===== config.mk =====
export PLATFORM = asap7
export DESIGN_NAME = reaction_controller
export DESIGN_NICKNAME = d
export VERILOG_FILES = /design/src/rtl/reaction_controller.sv
export SDC_FILE = /design/constraint.sdc
export NUM_CORES = 1
export LEC_CHECK = 0
export BUFFER_PORTS_ARGS = -buffer_cell BUFx2_ASAP7_75t_R
export CAP_MARGIN = 40
export CORE_AREA = 1.2 1.2 11.5 11.7
export CORNER = WC
export DETAILED_ROUTE_END_ITERATION = 8
export DIE_AREA = 0 0 12.7 12.9
export PLACE_DENSITY = 0.82
export SLEW_MARGIN = 0
export SYNTH_ARGS = -nofsm -noshare
export SYNTH_HDL_FRONTEND = slang
export SYNTH_SLANG_ARGS = --single-unit

===== constraint.sdc =====
# times in ps, capacitances in fF
create_clock -name clk_50M -period 646 [get_ports clk_50M]
set_clock_uncertainty 15 [all_clocks]
set_input_delay 161.5 -clock clk_50M [delete_from_list [all_inputs] [get_ports clk_50M]]
set_output_delay 161.5 -clock clk_50M [all_outputs]
set_load 10 [all_outputs]

===== src/rtl/reaction_controller.sv =====
// reaction_controller: round sequencer for the reaction-time tester.
// Random wait, GO lamp, counter run/freeze, false-start, timeout, best time.
//
// Ports:
//   clk_50M      clock, all logic on rising edge
//   rst          synchronous active-high reset
//   btn_start    debounced start button (level)
//   btn_react    debounced reaction button (level)
//   CounterOut   current ms count from the counter (saturates at 999)
//   CounterFlag  counter control: 00 clear, 01 hold, 10 count
//   state        round state code for the display
//   led_wait     lit while waiting for GO
//   led_go       lit while the player must react
//   foul         lit after a false start
//   timeout      lit after the counter saturated
//   best_ms      best valid reaction time since reset
module reaction_controller #(
    parameter int TICK_CYCLES  = 50000,
    parameter int MIN_DELAY_MS = 1000
) (
    input  logic       clk_50M,
    input  logic       rst,
    input  logic       btn_start,
    input  logic       btn_react,
    input  logic [9:0] CounterOut,
    output logic [1:0] CounterFlag,
    output logic [2:0] state,
    output logic       led_wait,
    output logic       led_go,
    output logic       foul,
    output logic       timeout,
    output logic [9:0] best_ms
);

    localparam int PRE_W =
        (TICK_CYCLES > 1) ? $clog2(TICK_CYCLES) : 1;
    localparam logic [PRE_W-1:0] PRE_MAX =
        PRE_W'(TICK_CYCLES - 1);
    localparam logic [9:0]  CNT_SAT   = 10'd999;
    localparam logic [15:0] LFSR_SEED = 16'hACE1;

    typedef enum logic [2:0] {
        S_IDLE    = 3'd0,
        S_ARM     = 3'd1,
        S_GO      = 3'd2,
        S_DONE    = 3'd3,
        S_FOUL    = 3'd4,
        S_TIMEOUT = 3'd5
    } state_t;

    state_t           st;
    state_t           st_nxt;
    logic             prev_start;
    logic             prev_react;
    logic             start_edge;
    logic             react_edge;
    logic [15:0]      lfsr;
    logic             lfsr_fb;
    logic [11:0]      delay_ms;
    logic [11:0]      ms_cnt;
    logic [PRE_W-1:0] pre;
    logic             pre_wrap;
    logic             arm_done;
    logic             arm_entry;
    logic             cap_pending;

    function automatic logic [1:0] flag_of(input state_t s);
        case (s)
            S_GO:                      return 2'b10;
            S_DONE, S_FOUL, S_TIMEOUT: return 2'b01;
            default:                   return 2'b00;
        endcase
    endfunction

    assign state = st;

    always_comb begin
        start_edge = btn_start & ~prev_start;
        react_edge = btn_react & ~prev_react;
        // Fibonacci taps 16/14/13/11 in right-shift form
        lfsr_fb    = lfsr[0] ^ lfsr[2] ^ lfsr[3] ^ lfsr[5];
        pre_wrap   = (pre == PRE_MAX);
        arm_done   = pre_wrap && ((ms_cnt + 12'd1) == delay_ms);
    end

    always_comb begin
        st_nxt = st;
        case (st)
            S_IDLE: begin
                if (start_edge)
                    st_nxt = S_ARM;
            end
            S_ARM: begin
                // a press that lands with the GO tick is still a foul
                if (react_edge)
                    st_nxt = S_FOUL;
                else if (arm_done)
                    st_nxt = S_GO;
            end
            S_GO: begin
                // a press that lands with saturation still counts
                if (react_edge)
                    st_nxt = S_DONE;
                else if (CounterOut == CNT_SAT)
                    st_nxt = S_TIMEOUT;
            end
            S_DONE, S_FOUL, S_TIMEOUT: begin
                if (start_edge)
                    st_nxt = S_ARM;
                else if (react_edge)
                    st_nxt = S_IDLE;
            end
            default: st_nxt = S_IDLE;
        endcase
        arm_entry = (st_nxt == S_ARM) && (st != S_ARM);
    end

    always_ff @(posedge clk_50M) begin
        if (rst) begin
            st          <= S_IDLE;
            prev_start  <= 1'b1;
            prev_react  <= 1'b1;
            lfsr        <= LFSR_SEED;
            delay_ms    <= '0;
            ms_cnt      <= '0;
            pre         <= '0;
            cap_pending <= 1'b0;
            best_ms     <= CNT_SAT;
            CounterFlag <= 2'b00;
            led_wait    <= 1'b0;
            led_go      <= 1'b0;
            foul        <= 1'b0;
            timeout     <= 1'b0;
        end else begin
            st         <= st_nxt;
            prev_start <= btn_start;
            prev_react <= btn_react;
            lfsr       <= {lfsr_fb, lfsr[15:1]};

            if (arm_entry) begin
                delay_ms <= 12'(MIN_DELAY_MS)
                          + {1'b0, lfsr[10:0]};
                ms_cnt   <= '0;
                pre      <= '0;
            end else if (st == S_ARM) begin
                if (pre_wrap) begin
                    pre    <= '0;
                    ms_cnt <= ms_cnt + 12'd1;
                end else begin
                    pre <= pre + PRE_W'(1);
                end
            end

            // capture one edge late so the counter's final
            // increment (it still saw 10) is included
            if (cap_pending && st == S_DONE &&
                CounterOut < best_ms)
                best_ms <= CounterOut;
            cap_pending <= (st_nxt == S_DONE) && (st != S_DONE);

            CounterFlag <= flag_of(st_nxt);
            led_wait    <= (st_nxt == S_ARM);
            led_go      <= (st_nxt == S_GO);
            foul        <= (st_nxt == S_FOUL);
            timeout     <= (st_nxt == S_TIMEOUT);
        end
    end

endmodule


# --- After elaboration in Yosys (flattened, before gate mapping) ---
# Index checks and enable logic that the tools add are counted.
word_totals:
  in_bits: 14
  ramBits: 0
  latch_bits: 0
  n_memories: 0
  output_inout_bits: 19
  regBits: 78
  rom_bits: 0
  word_cells: 60
op_classes:
  n_mul: 0
  muxes: 10
  div_mod_pow: 0
  magnitude_cmp: 1
  n_eq_ne: 15
  bitwise_logic: 7
  addsub: 3
  n_shift: 0
  reduce_logical: 10
op_table:
  columns: ["cell", "n"]
  rows:
  - ["3-bit two-way mux", 7]
  - ["16-bit by 1-bit adder with 16-bit output, second input constant", 1]
  - ["16-bit == test, second input constant", 1]
  - ["16-bit two-way mux", 1]
  - ["10-bit by 11-bit adder with 12-bit output, first input constant", 1]
  - ["12-bit by 1-bit adder with 12-bit output, second input constant", 1]
  - ["12-bit == test", 1]
  - ["3-bit by 2-bit == test with 1-bit output, second input constant", 4]
  - ["3-bit == test, second input constant", 4]
  - ["3-bit one-hot mux with 4 select lines", 1]
  - ["10-bit == test, second input constant", 1]
  - ["10-bit < comparator", 1]
  - ["3-bit by 1-bit == test with 1-bit output, second input constant", 2]
  - ["3-bit OR reduction", 2]
  - ["1-bit logical AND", 5]
  - ["2-bit one-hot mux with 2 select lines", 1]
  - ["3-bit zero test", 1]
  - ["3-bit by 1-bit inequality test with 1-bit output, second input constant", 1]
  - ["3-bit by 2-bit inequality test with 1-bit output, second input constant", 1]
  - ["1-bit XOR", 3]
  - ["1-bit bitwise AND", 2]
  - ["1-bit inverter", 2]
  - ["2-bit AND reduction", 1]
  - ["2-bit OR reduction", 1]

# --- Logic depth before layout (Yosys ltp) ---
# Gate-level depths: netlist of the first run.
depth:
  ltp_word: 9
  mapped_depth: 10
  ltp_nobuf: 7

# --- Least setup slack after synthesis of the first run ---
# Ideal clock, no wire load.
synth_timing:
  path_kind: "input-to-reg"
  from: "input port CounterOut[2]"
  to: "register pre[14]"
  setup_slack_ps: 43.9
  n_path_buf: 2
  path_stages: 9
  t_arrival_ps: 557.0
  required_ps: 601.0
  setup_ps: 30.0
  path_cell_list: "AND4x1 -> AND5x1 -> NAND2x1 -> AND3x1 -> BUFx2 -> NAND3x1 -> AND2x2 -> BUFx2 -> AND4x1"
synth_between:
  elab_chain_cells: 7
synth_rtl:
  columns: ["element", "line", "text"]
  rows:
  - ["start: declaration", "25", "input logic [9:0] CounterOut,"]
  - ["10-bit == test", "104", "else if (CounterOut == CNT_SAT)"]
  - ["3-bit two-way mux", "104", null]
  - ["3-bit two-way mux", "102", "if (react_edge)"]
  - ["3-bit one-hot mux with 4 select lines", "88", "case (st)"]
  - ["3-bit by 1-bit == test with 1-bit output", "115", "arm_entry = (st_nxt == S_ARM) && (st != S_ARM);"]
  - ["1-bit logical AND", "115", null]
  - ["2-bit OR reduction (no source line)", null, null]
  - ["end signal: assignment", "150", "pre <= pre + PRE_W'(1);"]
  - ["end: declaration", "61", "logic [PRE_W-1:0] pre;"]
# Every way passes these cells.
# A chain may end at the register's enable or synchronous reset.

# --- Final worst setup path of the first run ---
layout_timing:
  from: "register ms_cnt[3]"
  to: "register CounterFlag[1]"
layout_between:
  elab_chain_cells: 9
  word_cells_on_any_way: 12
  cone_classes: "add/sub (1); eq/ne (5); mux (4); reduce/logical (2)"
layout_rtl:
  columns: ["element", "line", "text"]
  rows:
  - ["start: declaration", "60", "logic [11:0] ms_cnt;"]
  - ["start signal: assignment", "148", "ms_cnt <= ms_cnt + 12'd1;"]
  - ["12-bit by 1-bit adder with 12-bit output (*)", "83", "arm_done = pre_wrap && ((ms_cnt + 12'd1) == delay_ms);"]
  - ["12-bit == test (*)", "83", null]
  - ["1-bit logical AND (*)", "83", null]
  - ["3-bit two-way mux (*)", "97", "else if (arm_done)"]
  - ["3-bit two-way mux (*)", "95", "if (react_edge)"]
  - ["3-bit one-hot mux with 4 select lines (*)", "88", null]
  - ["3-bit by 2-bit == test with 1-bit output / 3-bit == test (equally long branches)", "68", "case (s)"]
  - ["3-bit OR reduction", "68", null]
  - ["2-bit one-hot mux with 2 select lines (*)", "68", null]
  - ["end signal: assignment", "161", "CounterFlag <= flag_of(st_nxt);"]
  - ["end: declaration", "26", "output logic [1:0] CounterFlag,"]
# Every way passes the cells marked *; elsewhere a longest branch is shown, timed or not.

==> qor.yml, run 1 <==
outcome:
  status: "complete, no violations"
die:
  rows: 38
  die-area_um2: 164
  die_h_um: 12.9
  start_util: 0.543
  dieWidth_um: 12.7
  io_pins: 33
  coreArea_um2: 105
timing:
  slew_headroom: 0.436
  setup_tns_ps: 0
  fin_crit_ps: 602
  slew_viol_final: 0
  finalHoldViolations: 0
  fmaxAchievable_mhz: 1660
  finalSetupViolCount: 0
  post-route-period-util: 0.932
  worst_slack_ps: 43.9
  rsz0062_at_grt: "no"
  worst_pin_slew_ps: 181
synth:
  synth.distinct_cells: 33
  syn_area_per_cell_um2: 0.132
  syn_area_um2: 56.9
  synth_xor_area_frac: 0.102
  yosysWarningCount: 1
  synth_adder_area_share: 0.00231
  synthesis.nets: 446
  synthCells: 432
  synth_comb_area_leader: "simple AND/OR/NAND/NOR gates"
  yosysSeqAreaShare: 0.400
  synth_compound_area_frac: 0.122
  synth_seq_cells: 78
  yosys.area_share.simple: 0.306
place:
  pre_cts_slack_ps: 11.8
  dp.cells: 524
  gp_congestion: 0.540
  place_area_um2: 60.4
  place_hpwl_um: 662
  io_buffers: 32
power_and_ir_drop:
  leakage_nw: 790
  ir_drop_v: 0.00133
  power-per-cell-area_mw_per_mm2: 3330
final_layout:
  regArea_um2: 22.7
  area_growth_pct: 8.97
  nFillCells: 540
  fin_area_um2: 62.0
  drive_gt1_frac: 0.341
  final_core_util: 0.592
  nets: 473
  multiInputGateArea_um2: 30.2
  insertedDiodeCount: 0
  final_cells: 540
route:
  vias_per_cell: 6.71
  num_vias: 3624
  drcViolationCount: 0
  wl_per_cell_um: 1.66
  first_pass_iters: 2
  m4_length_um: 50
  wirelength_um: 899
  wl_m2_um: 371
  drt_first_iter_violations: 80
  wl_m3_um: 448
  final_antenna_net_count: 0
cts:
  cts-root-buf: "BUFx2"
  ctsHoldBuffers: 0
  ctsResizeCount: 0
  htree_levels: 3
  cts_buffer_depth: 2
  clkLatencyLatePin_ps: 102
  cts_tree: "built"
  clkTransAtPathRegs_ps: 64
  cts_setup_buffers: 0
  cts_sinks: 78
  numCtsBuffers: 9
job:
  max-cap-violations: 0
critical_path:
  r2r-start: "ms_cnt[3]"
  cp_slowest_cell: "OR5x1"
  crit_fanout: 8
  worstPathArrival_ps: 667
  r2r-end: "CounterFlag[1]"
  end_kind: "flop"
  cpPeakStageDelay_ps: 119
  critPathLaunchType: "flop"
  cp_data_required_time_ps: 710
  r2r_slack_ps: 44
  crit_chain: "OR5x1, OR3x1, XOR2x2, OA22x2, AND4x2, AO21x1, AND4x1"
  crit_type: "reg2reg"
  r2r.worst_path.cells: 7
global_route:
  grt_pass1_wl_um: 1520
  grt_usage: 0.0679
  overflow: 0
  grt_pass1_vias: 3540
  grt_max_degree: 30
hold_path:
  hold_depth: 1
  whs_endpoint: "lfsr[10]"
  holdCritStartpoint: "lfsr[11]"
  hp-class: "reg2reg"
==> cell usage after synthesis <==
| cell | count | area (um^2) |
|---|---|---|
| DFFHQNx1 | 78 | 22.7 |
| NAND2x1 | 47 | 4.11 |
| INVx1 | 39 | 1.71 |
| OR3x1 | 33 | 2.89 |
| AND3x1 | 30 | 2.62 |
| BUFx2 | 25 | 1.82 |
| XNOR2x2 | 19 | 3.05 |
| AND2x2 | 17 | 1.49 |
| NOR2x1 | 16 | 1.40 |
| XOR2x2 | 16 | 2.57 |
| OA211x2 | 15 | 1.75 |
| OA21x2 | 13 | 1.33 |
| AND4x1 | 11 | 1.12 |
| OR2x2 | 11 | 0.962 |
| OR4x1 | 11 | 1.12 |
| AO21x1 | 9 | 0.787 |
| OAI21x1 | 7 | 0.816 |
| AOI21x1 | 5 | 0.583 |
| OR5x1 | 5 | 0.583 |
| BUFx3 | 4 | 0.350 |
| AND5x1 | 3 | 0.350 |
| OA22x2 | 3 | 0.437 |
| AO221x1 | 2 | 0.292 |
| NAND3x1 | 2 | 0.321 |
| NOR3x1 | 2 | 0.321 |
| OAI22x1 | 2 | 0.292 |
| AND4x2 | 1 | 0.117 |
| AO22x1 | 1 | 0.131 |
| AO32x1 | 1 | 0.117 |
| AOI211x1 | 1 | 0.175 |
| AOI221x1 | 1 | 0.204 |
| MAJx2 | 1 | 0.131 |
| XNOR2x1 | 1 | 0.175 |
==> where the power goes <==
part	total (mW)	leakage (nW)	internal, mW	switching [mW]
combinational	0.0192	549	0.00927	0.00939
clock	0.0689	26.5	0.0273	0.0416
sequential	0.118	215	0.115	0.00272
==> sequential cells by signal, summed over array words and instances (netlist names) <==
| register | cells |
|---|---|
| lfsr | 16 |
| pre | 16 |
| delay_ms | 12 |
| ms_cnt | 12 |
| best_ms | 10 |
| state | 3 |
| CounterFlag | 2 |
| cap_pending | 1 |
| foul | 1 |
| led_go | 1 |
| led_wait | 1 |
| prev_react | 1 |
| prev_start | 1 |
| timeout | 1 |
==> worst max-delay path, delay by kind of cell (launching register included) <==
family	cells	cell delay, ps
AND/OR/NAND/NOR	4	306
flip-flops	1	114
AO/OA/AOI/OAI	2	81
XOR/XNOR	1	62
==> worst max path at each step <==
stage             startpoint             end  slack (ps)
2_1_floorplan  CounterOut[2]         pre[14]          44
3_3_place_gp   CounterOut[5]         pre[14]          17
3_5_place_dp   CounterOut[5]          pre[9]          12
4_1_cts            ms_cnt[3]  CounterFlag[1]          46
5_1_grt            ms_cnt[3]  CounterFlag[1]          31
6_report           ms_cnt[3]  CounterFlag[1]          44
==> per-stage QoR <==
| step | hold WS [ps] | power (mW) |
|---|---|---|
| after floorplan | 52.4 | 0.139 |
| after global placement | 53.7 | 0.142 |
| after global routing | 51.6 | 0.212 |
| after CTS | 48.6 | 0.207 |
| final | 46.9 | 0.206 |
| after detailed placement | 53.8 | 0.142 |
==> cell usage in the layout (no fill, tap or decap), types with 2 or more instances in the layout <==
cell type  netlist  routed
BUFx6f           0       2
NOR3x1           2       2
AO21x1           9       9
OA21x2          13      13
AOI21x1          5       5
INVx3            0       4
DFFHQNx1        78      78
NAND3x1          2       2
XOR2x2          16      16
OA22x2           3       3
NOR2x1          16      16
NAND2x1         47      47
OA211x2         15      15
AND5x1           3       3
OAI22x1          2       2
OR5x1            5       5
OR4x1           11      11
AND3x1          30      30
XNOR2x2         19      19
OAI21x1          7       7
AND4x1          11      11
OR3x1           33      33
OR2x2           11      11
AND2x2          17      17
BUFx2           25      51
INVx1           39      38
AO221x1          2       2
==> cells by family (layout without fill, tap and decap cells) <==
kind of cell | after synthesis | after routing
xor+xnor | 36 | 36
compound gates | 60 | 60
simple gates | 189 | 189
buf+inv | 68 | 100
flops | 78 | 78
fa+ha+maj | 1 | 1
==> routing by layer <==
layer | vias to the layer above | track usage | share of wire
M3 | 134 | 0.138 | 0.50
M4 | 33 | 0.0204 | 0.056
M2 | 1946 | 0.150 | 0.41
M7 | - | 0 | 0
M1 | 1511 | - | -
M5 | 0 | 0.0228 | 0.031
M6 | 0 | 0 | 0
==> cell type report <==
type,count,share of cell area
clock inverters,6,0.00824
multi-input cells,286,0.488
inverters,39,0.0278
flip-flops and latches,78,0.367
repair buffers,45,0.0555
well taps,76,0.0358
clock buffers,10,0.0176
Power figures use the tool's default switching activity.
==> run 2: changes to the inputs <==
--- a/config.mk
+++ b/config.mk
@@ -9,6 +9,7 @@
 export CAP_MARGIN = 40
 export CORE_AREA = 1.2 1.2 11.5 11.7
 export CORNER = WC
+export CTS_BUF_LIST = BUFx4_ASAP7_75t_R BUFx8_ASAP7_75t_R
 export DETAILED_ROUTE_END_ITERATION = 8
 export DIE_AREA = 0 0 12.7 12.9
 export PLACE_DENSITY = 0.82
==> qor.yml, run 2 (synthesis gave the netlist of run 1 again) <==
outcome:
  status: "complete, no violations"
critical_path:
  critPathLaunchType: "flop"
  path_buf_inv: 0
  worstPathArrival_ps: 655
  crit_type: "reg2reg"
  crit_chain: "OR5x1, OR3x1, XOR2x2, OA22x2, AND4x2, AO21x1, AND4x1"
  end_kind: "flop"
  cpPeakStageDelay_ps: 120
  crit_fanout: 8
  cp_data_required_time_ps: 704
  worst_path_dominant_cell_family: "simple AND/OR/NAND/NOR gates"
  cp_slowest_cell: "OR5x1"
die:
  rows: 38
  coreArea_um2: 105
  die-area_um2: 164
  dieWidth_um: 12.7
  start_util: 0.543
  die_h_um: 12.9
  io_pins: 33
global_route:
  grt_pass1_wl_um: 1520
  grt_pass1_vias: 3548
  overflow: 0
  grt_max_degree: 30
  grt_usage: 0.0681
final_layout:
  drive_gt1_frac: 0.341
  layout_commonest_cell: "DFFHQNx1"
  insertedDiodeCount: 0
  final_cells: 540
  area_growth_pct: 8.82
  reg_top3: "lfsr (16), pre (16)"
  nets: 473
  final_cell_mix: "78 x DFFHQNx1, 47 x NAND2x1, 42 x BUFx2"
timing:
  rsz0062_at_grt: "no"
  worst_pin_slew_ps: 175
  slew_viol_final: 0
  slew_headroom: 0.453
  finalSetupViolCount: 0
  finalHoldViolations: 0
  setup_tns_ps: 0
  hold_ws_ps: 51.2
  fin_crit_ps: 597
  post-route-period-util: 0.924
  fmaxAchievable_mhz: 1680
route:
  num_vias: 3618
  final_antenna_net_count: 0
  vias_per_cell: 6.70
  first_pass_iters: 2
  drcViolationCount: 0
  wl_per_cell_um: 1.65
  drt_first_iter_violations: 60
  wirelength_um: 891
cts:
  htree_levels: 3
  cts_sinks: 78
  clkLatencyLatePin_ps: 94
  cts_tree: "built"
  cts_setup_buffers: 0
  cts_buffer_depth: 2
  ctsHoldBuffers: 0
  numCtsBuffers: 9
  ctsResizeCount: 0
  cts-root-buf: "BUFx4"
  clkTransAtPathRegs_ps: 39
power_and_ir_drop:
  ir_drop_v: 0.00172
  power-per-cell-area_mw_per_mm2: 3280
  finalPower_mw: 0.203
  leakage_nw: 788
place:
  place_hpwl_um: 662
  io_buffers: 32
  dp.cells: 524
  gp_congestion: 0.540
job:
  max-cap-violations: 0
hold_path:
  hp-class: "reg2reg"
run 2: path summary, 6_finish.rpt:
check	endpoint	slack [ps]	depth (start not counted)	startpoint
setup / recovery	CounterFlag[1]	49	7	ms_cnt[3]
hold / removal	lfsr[10]	51	1	lfsr[11]
setup reg to reg	CounterFlag[1]	49	7	ms_cnt[3]
hold reg to reg	lfsr[10]	51	1	lfsr[11]
run 2: stage by stage:
| stage | cell area (um^2) | utilization | setup WS, ps |
|---|---|---|---|
| finish | 61.9 | 0.591 | 49.0 |
| global route | 61.9 | 0.591 | 37.8 |
| CTS | 61.9 | 0.591 | 53.2 |
| detailed placement | 60.4 | 0.576 | 11.8 |
| global placement | 60.4 | 0.576 | 17.2 |
| floorplan | 56.9 | - | 43.9 |
run 2: cell type report:
class,instances,area [um^2]
Tap cell,76,2.22
Clock buffer,9,0.919
Fill cell,542,42.8
Sequential cell,78,22.7
Multi-Input combinational cell,286,30.2
Timing Repair Buffer,45,3.44
Inverter,39,1.72
Clock inverter,7,0.598
run 2: worst register-to-register path, stage by stage (launching register included):
cell,delay [ps]
DFFHQNx1,108
OR5x1,121
OR3x1,77
XOR2x2,63
OA22x2,33
AND4x2,62
AO21x1,49
AND4x1,51
run 2: layer usage:
metal | wire length, um | part of all wire | track usage | vias up
M2 | 366 | 0.41 | 0.149 | 1930
M5 | 28 | 0.031 | 0.0246 | 0
M7 | 0 | 0 | 0 | -
M1 | - | - | - | 1511
M6 | 0 | 0 | 0 | 0
M3 | 444 | 0.50 | 0.137 | 142
M4 | 52 | 0.058 | 0.0213 | 35
run 2: report_power, final:
part | internal [mW] | switching (mW) | total (mW) | leakage [nW]
clock | 0.0241 | 0.0415 | 0.0656 | 24.4
combinational | 0.00926 | 0.00935 | 0.0192 | 549
sequential | 0.115 | 0.00270 | 0.118 | 215
total | 0.149 | 0.0535 | 0.203 | 788
==> run 3: changes to the inputs <==
--- a/config.mk
+++ b/config.mk
@@ -12,7 +12,7 @@
 export CTS_BUF_LIST = BUFx4_ASAP7_75t_R BUFx8_ASAP7_75t_R
 export DETAILED_ROUTE_END_ITERATION = 8
 export DIE_AREA = 0 0 12.7 12.9
-export PLACE_DENSITY = 0.82
+export PLACE_DENSITY = 0.74
 export SLEW_MARGIN = 0
 export SYNTH_ARGS = -nofsm -noshare
 export SYNTH_HDL_FRONTEND = slang
==> qor.yml, run 3 (synthesis gave the netlist of run 1 again) <==
cts:
  clkTransAtPathRegs_ps: 37
  clkLatencyLatePin_ps: 91
  htree_levels: 3
  cts_setup_buffers: 0
  cts_sinks: 78
  cts_tree: "built"
  cts-root-buf: "BUFx4"
  cts_buffer_depth: 2
  ctsResizeCount: 0
  ctsHoldBuffers: 0
  numCtsBuffers: 9
route:
  final_antenna_net_count: 0
  first_pass_iters: 4
  wl_per_cell_um: 1.62
  wirelength_um: 873
  drcViolationCount: 0
  num_vias: 3650
  vias_per_cell: 6.76
  drt_first_iter_violations: 86
critical_path:
  crit_type: "reg2reg"
  crit_chain: "OR5x1, OR3x1, XOR2x2, OA22x2, AND4x2, AO21x1, AND4x1"
  cp_slowest_cell: "DFFHQNx1"
  end_kind: "flop"
  worst_path_dominant_cell_family: "simple AND/OR/NAND/NOR gates"
  critPathLaunchType: "flop"
  cp_data_required_time_ps: 701
  path_buf_inv: 0
  cpPeakStageDelay_ps: 105
  crit_fanout: 5
  worstPathArrival_ps: 631
power_and_ir_drop:
  p_int_mw: 0.151
  clkPwrFrac: 0.322
  power-per-cell-area_mw_per_mm2: 3280
  switching_power_mw: 0.0508
  ir_drop_v: 0.00155
  power_frac_comb: 0.095
  seqPwrFrac: 0.582
  sw_frac_of_total: 0.251
  leakage_nw: 785
place:
  io_buffers: 32
  gp_congestion: 0.557
  place_area_um2: 60.3
  place_hpwl_um: 632
timing:
  slew_viol_final: 0
  post-route-period-util: 0.891
  setup_tns_ps: 0
  fin_crit_ps: 576
  slew_headroom: 0.330
  worst_pin_slew_ps: 214
  rsz0062_at_grt: "no"
  fmaxAchievable_mhz: 1740
  finalHoldViolations: 0
  finalSetupViolCount: 0
die:
  dieWidth_um: 12.7
  die_h_um: 12.9
  start_util: 0.543
  rows: 38
  coreArea_um2: 105
  io_pins: 33
  die-area_um2: 164
global_route:
  grt_pass1_vias: 3439
  grt_max_degree: 28
  grt_usage: 0.0671
  grt_pass1_wl_um: 1480
  overflow: 0
final_layout:
  final_core_util: 0.590
  layout_commonest_cell: "DFFHQNx1"
  insertedDiodeCount: 0
  fin_area_um2: 61.8
  nets: 473
  nFillCells: 535
  area_growth_pct: 8.72
  drive_gt1_frac: 0.341
  reg_top3: "lfsr (16), pre (16)"
  final_cell_mix: "78 x DFFHQNx1, 47 x NAND2x1, 43 x BUFx2"
hold_path:
  hp-class: "reg2reg"
outcome:
  status: "complete, no violations"
job:
  max-cap-violations: 0
run 3: worst paths after layout:
| kind | cells past startpoint | startpoint | slack (ps) | to |
|---|---|---|---|---|
| hold reg to reg | 1 | lfsr[11] | 53 | lfsr[10] |
| setup reg to reg | 7 | ms_cnt[3] | 70 | led_go |
| setup / recovery | 7 | ms_cnt[3] | 70 | led_go |
| hold / removal | 1 | lfsr[11] | 53 | lfsr[10] |
run 3: power by group through the flow:
stage                     registers, mW  clock network [mW]  logic (mW)
after CTS                         0.118              0.0665      0.0194
after floorplan                   0.122                   0      0.0167
final                             0.118              0.0653      0.0193
after detailed placement          0.123                   0      0.0193
after global routing              0.118              0.0699      0.0203
after global placement            0.123                   0      0.0192
run 3: metal layers:
metal,GRT usage,up-vias,wire (um)
M7,0,-,0
M6,0,0,0
M5,0.0206,0,29
M4,0.0199,37,53
M3,0.131,133,419
M2,0.156,1969,371
M1,-,1511,-
run 3: layout make-up:
cell class / count / area (um^2) / area share
clock inverters: 6 / 0.437 / 0.00708
clock buffers: 10 / 1.09 / 0.0177
repair buffers: 45 / 3.37 / 0.0545
flip-flops and latches: 78 / 22.7 / 0.368
well taps: 76 / 2.22 / 0.0358
multi-input cells: 286 / 30.2 / 0.489
inverters: 39 / 1.72 / 0.0278
run 3: through the flow:
| stage | std cells | setup slack [ps] | hold slack (ps) | power, mW |
|---|---|---|---|---|
| 5_1_grt | 540 | 57.1 | 53.9 | 0.208 |
| 4_1_cts | 540 | 68.4 | 53.1 | 0.204 |
| 6_report | 540 | 70.2 | 53.0 | 0.203 |
| 3_5_place_dp | 524 | 12.7 | 53.1 | 0.142 |
| 2_1_floorplan | 432 | 43.9 | 52.4 | 0.139 |
| 3_3_place_gp | 524 | 17.3 | 53.5 | 0.142 |
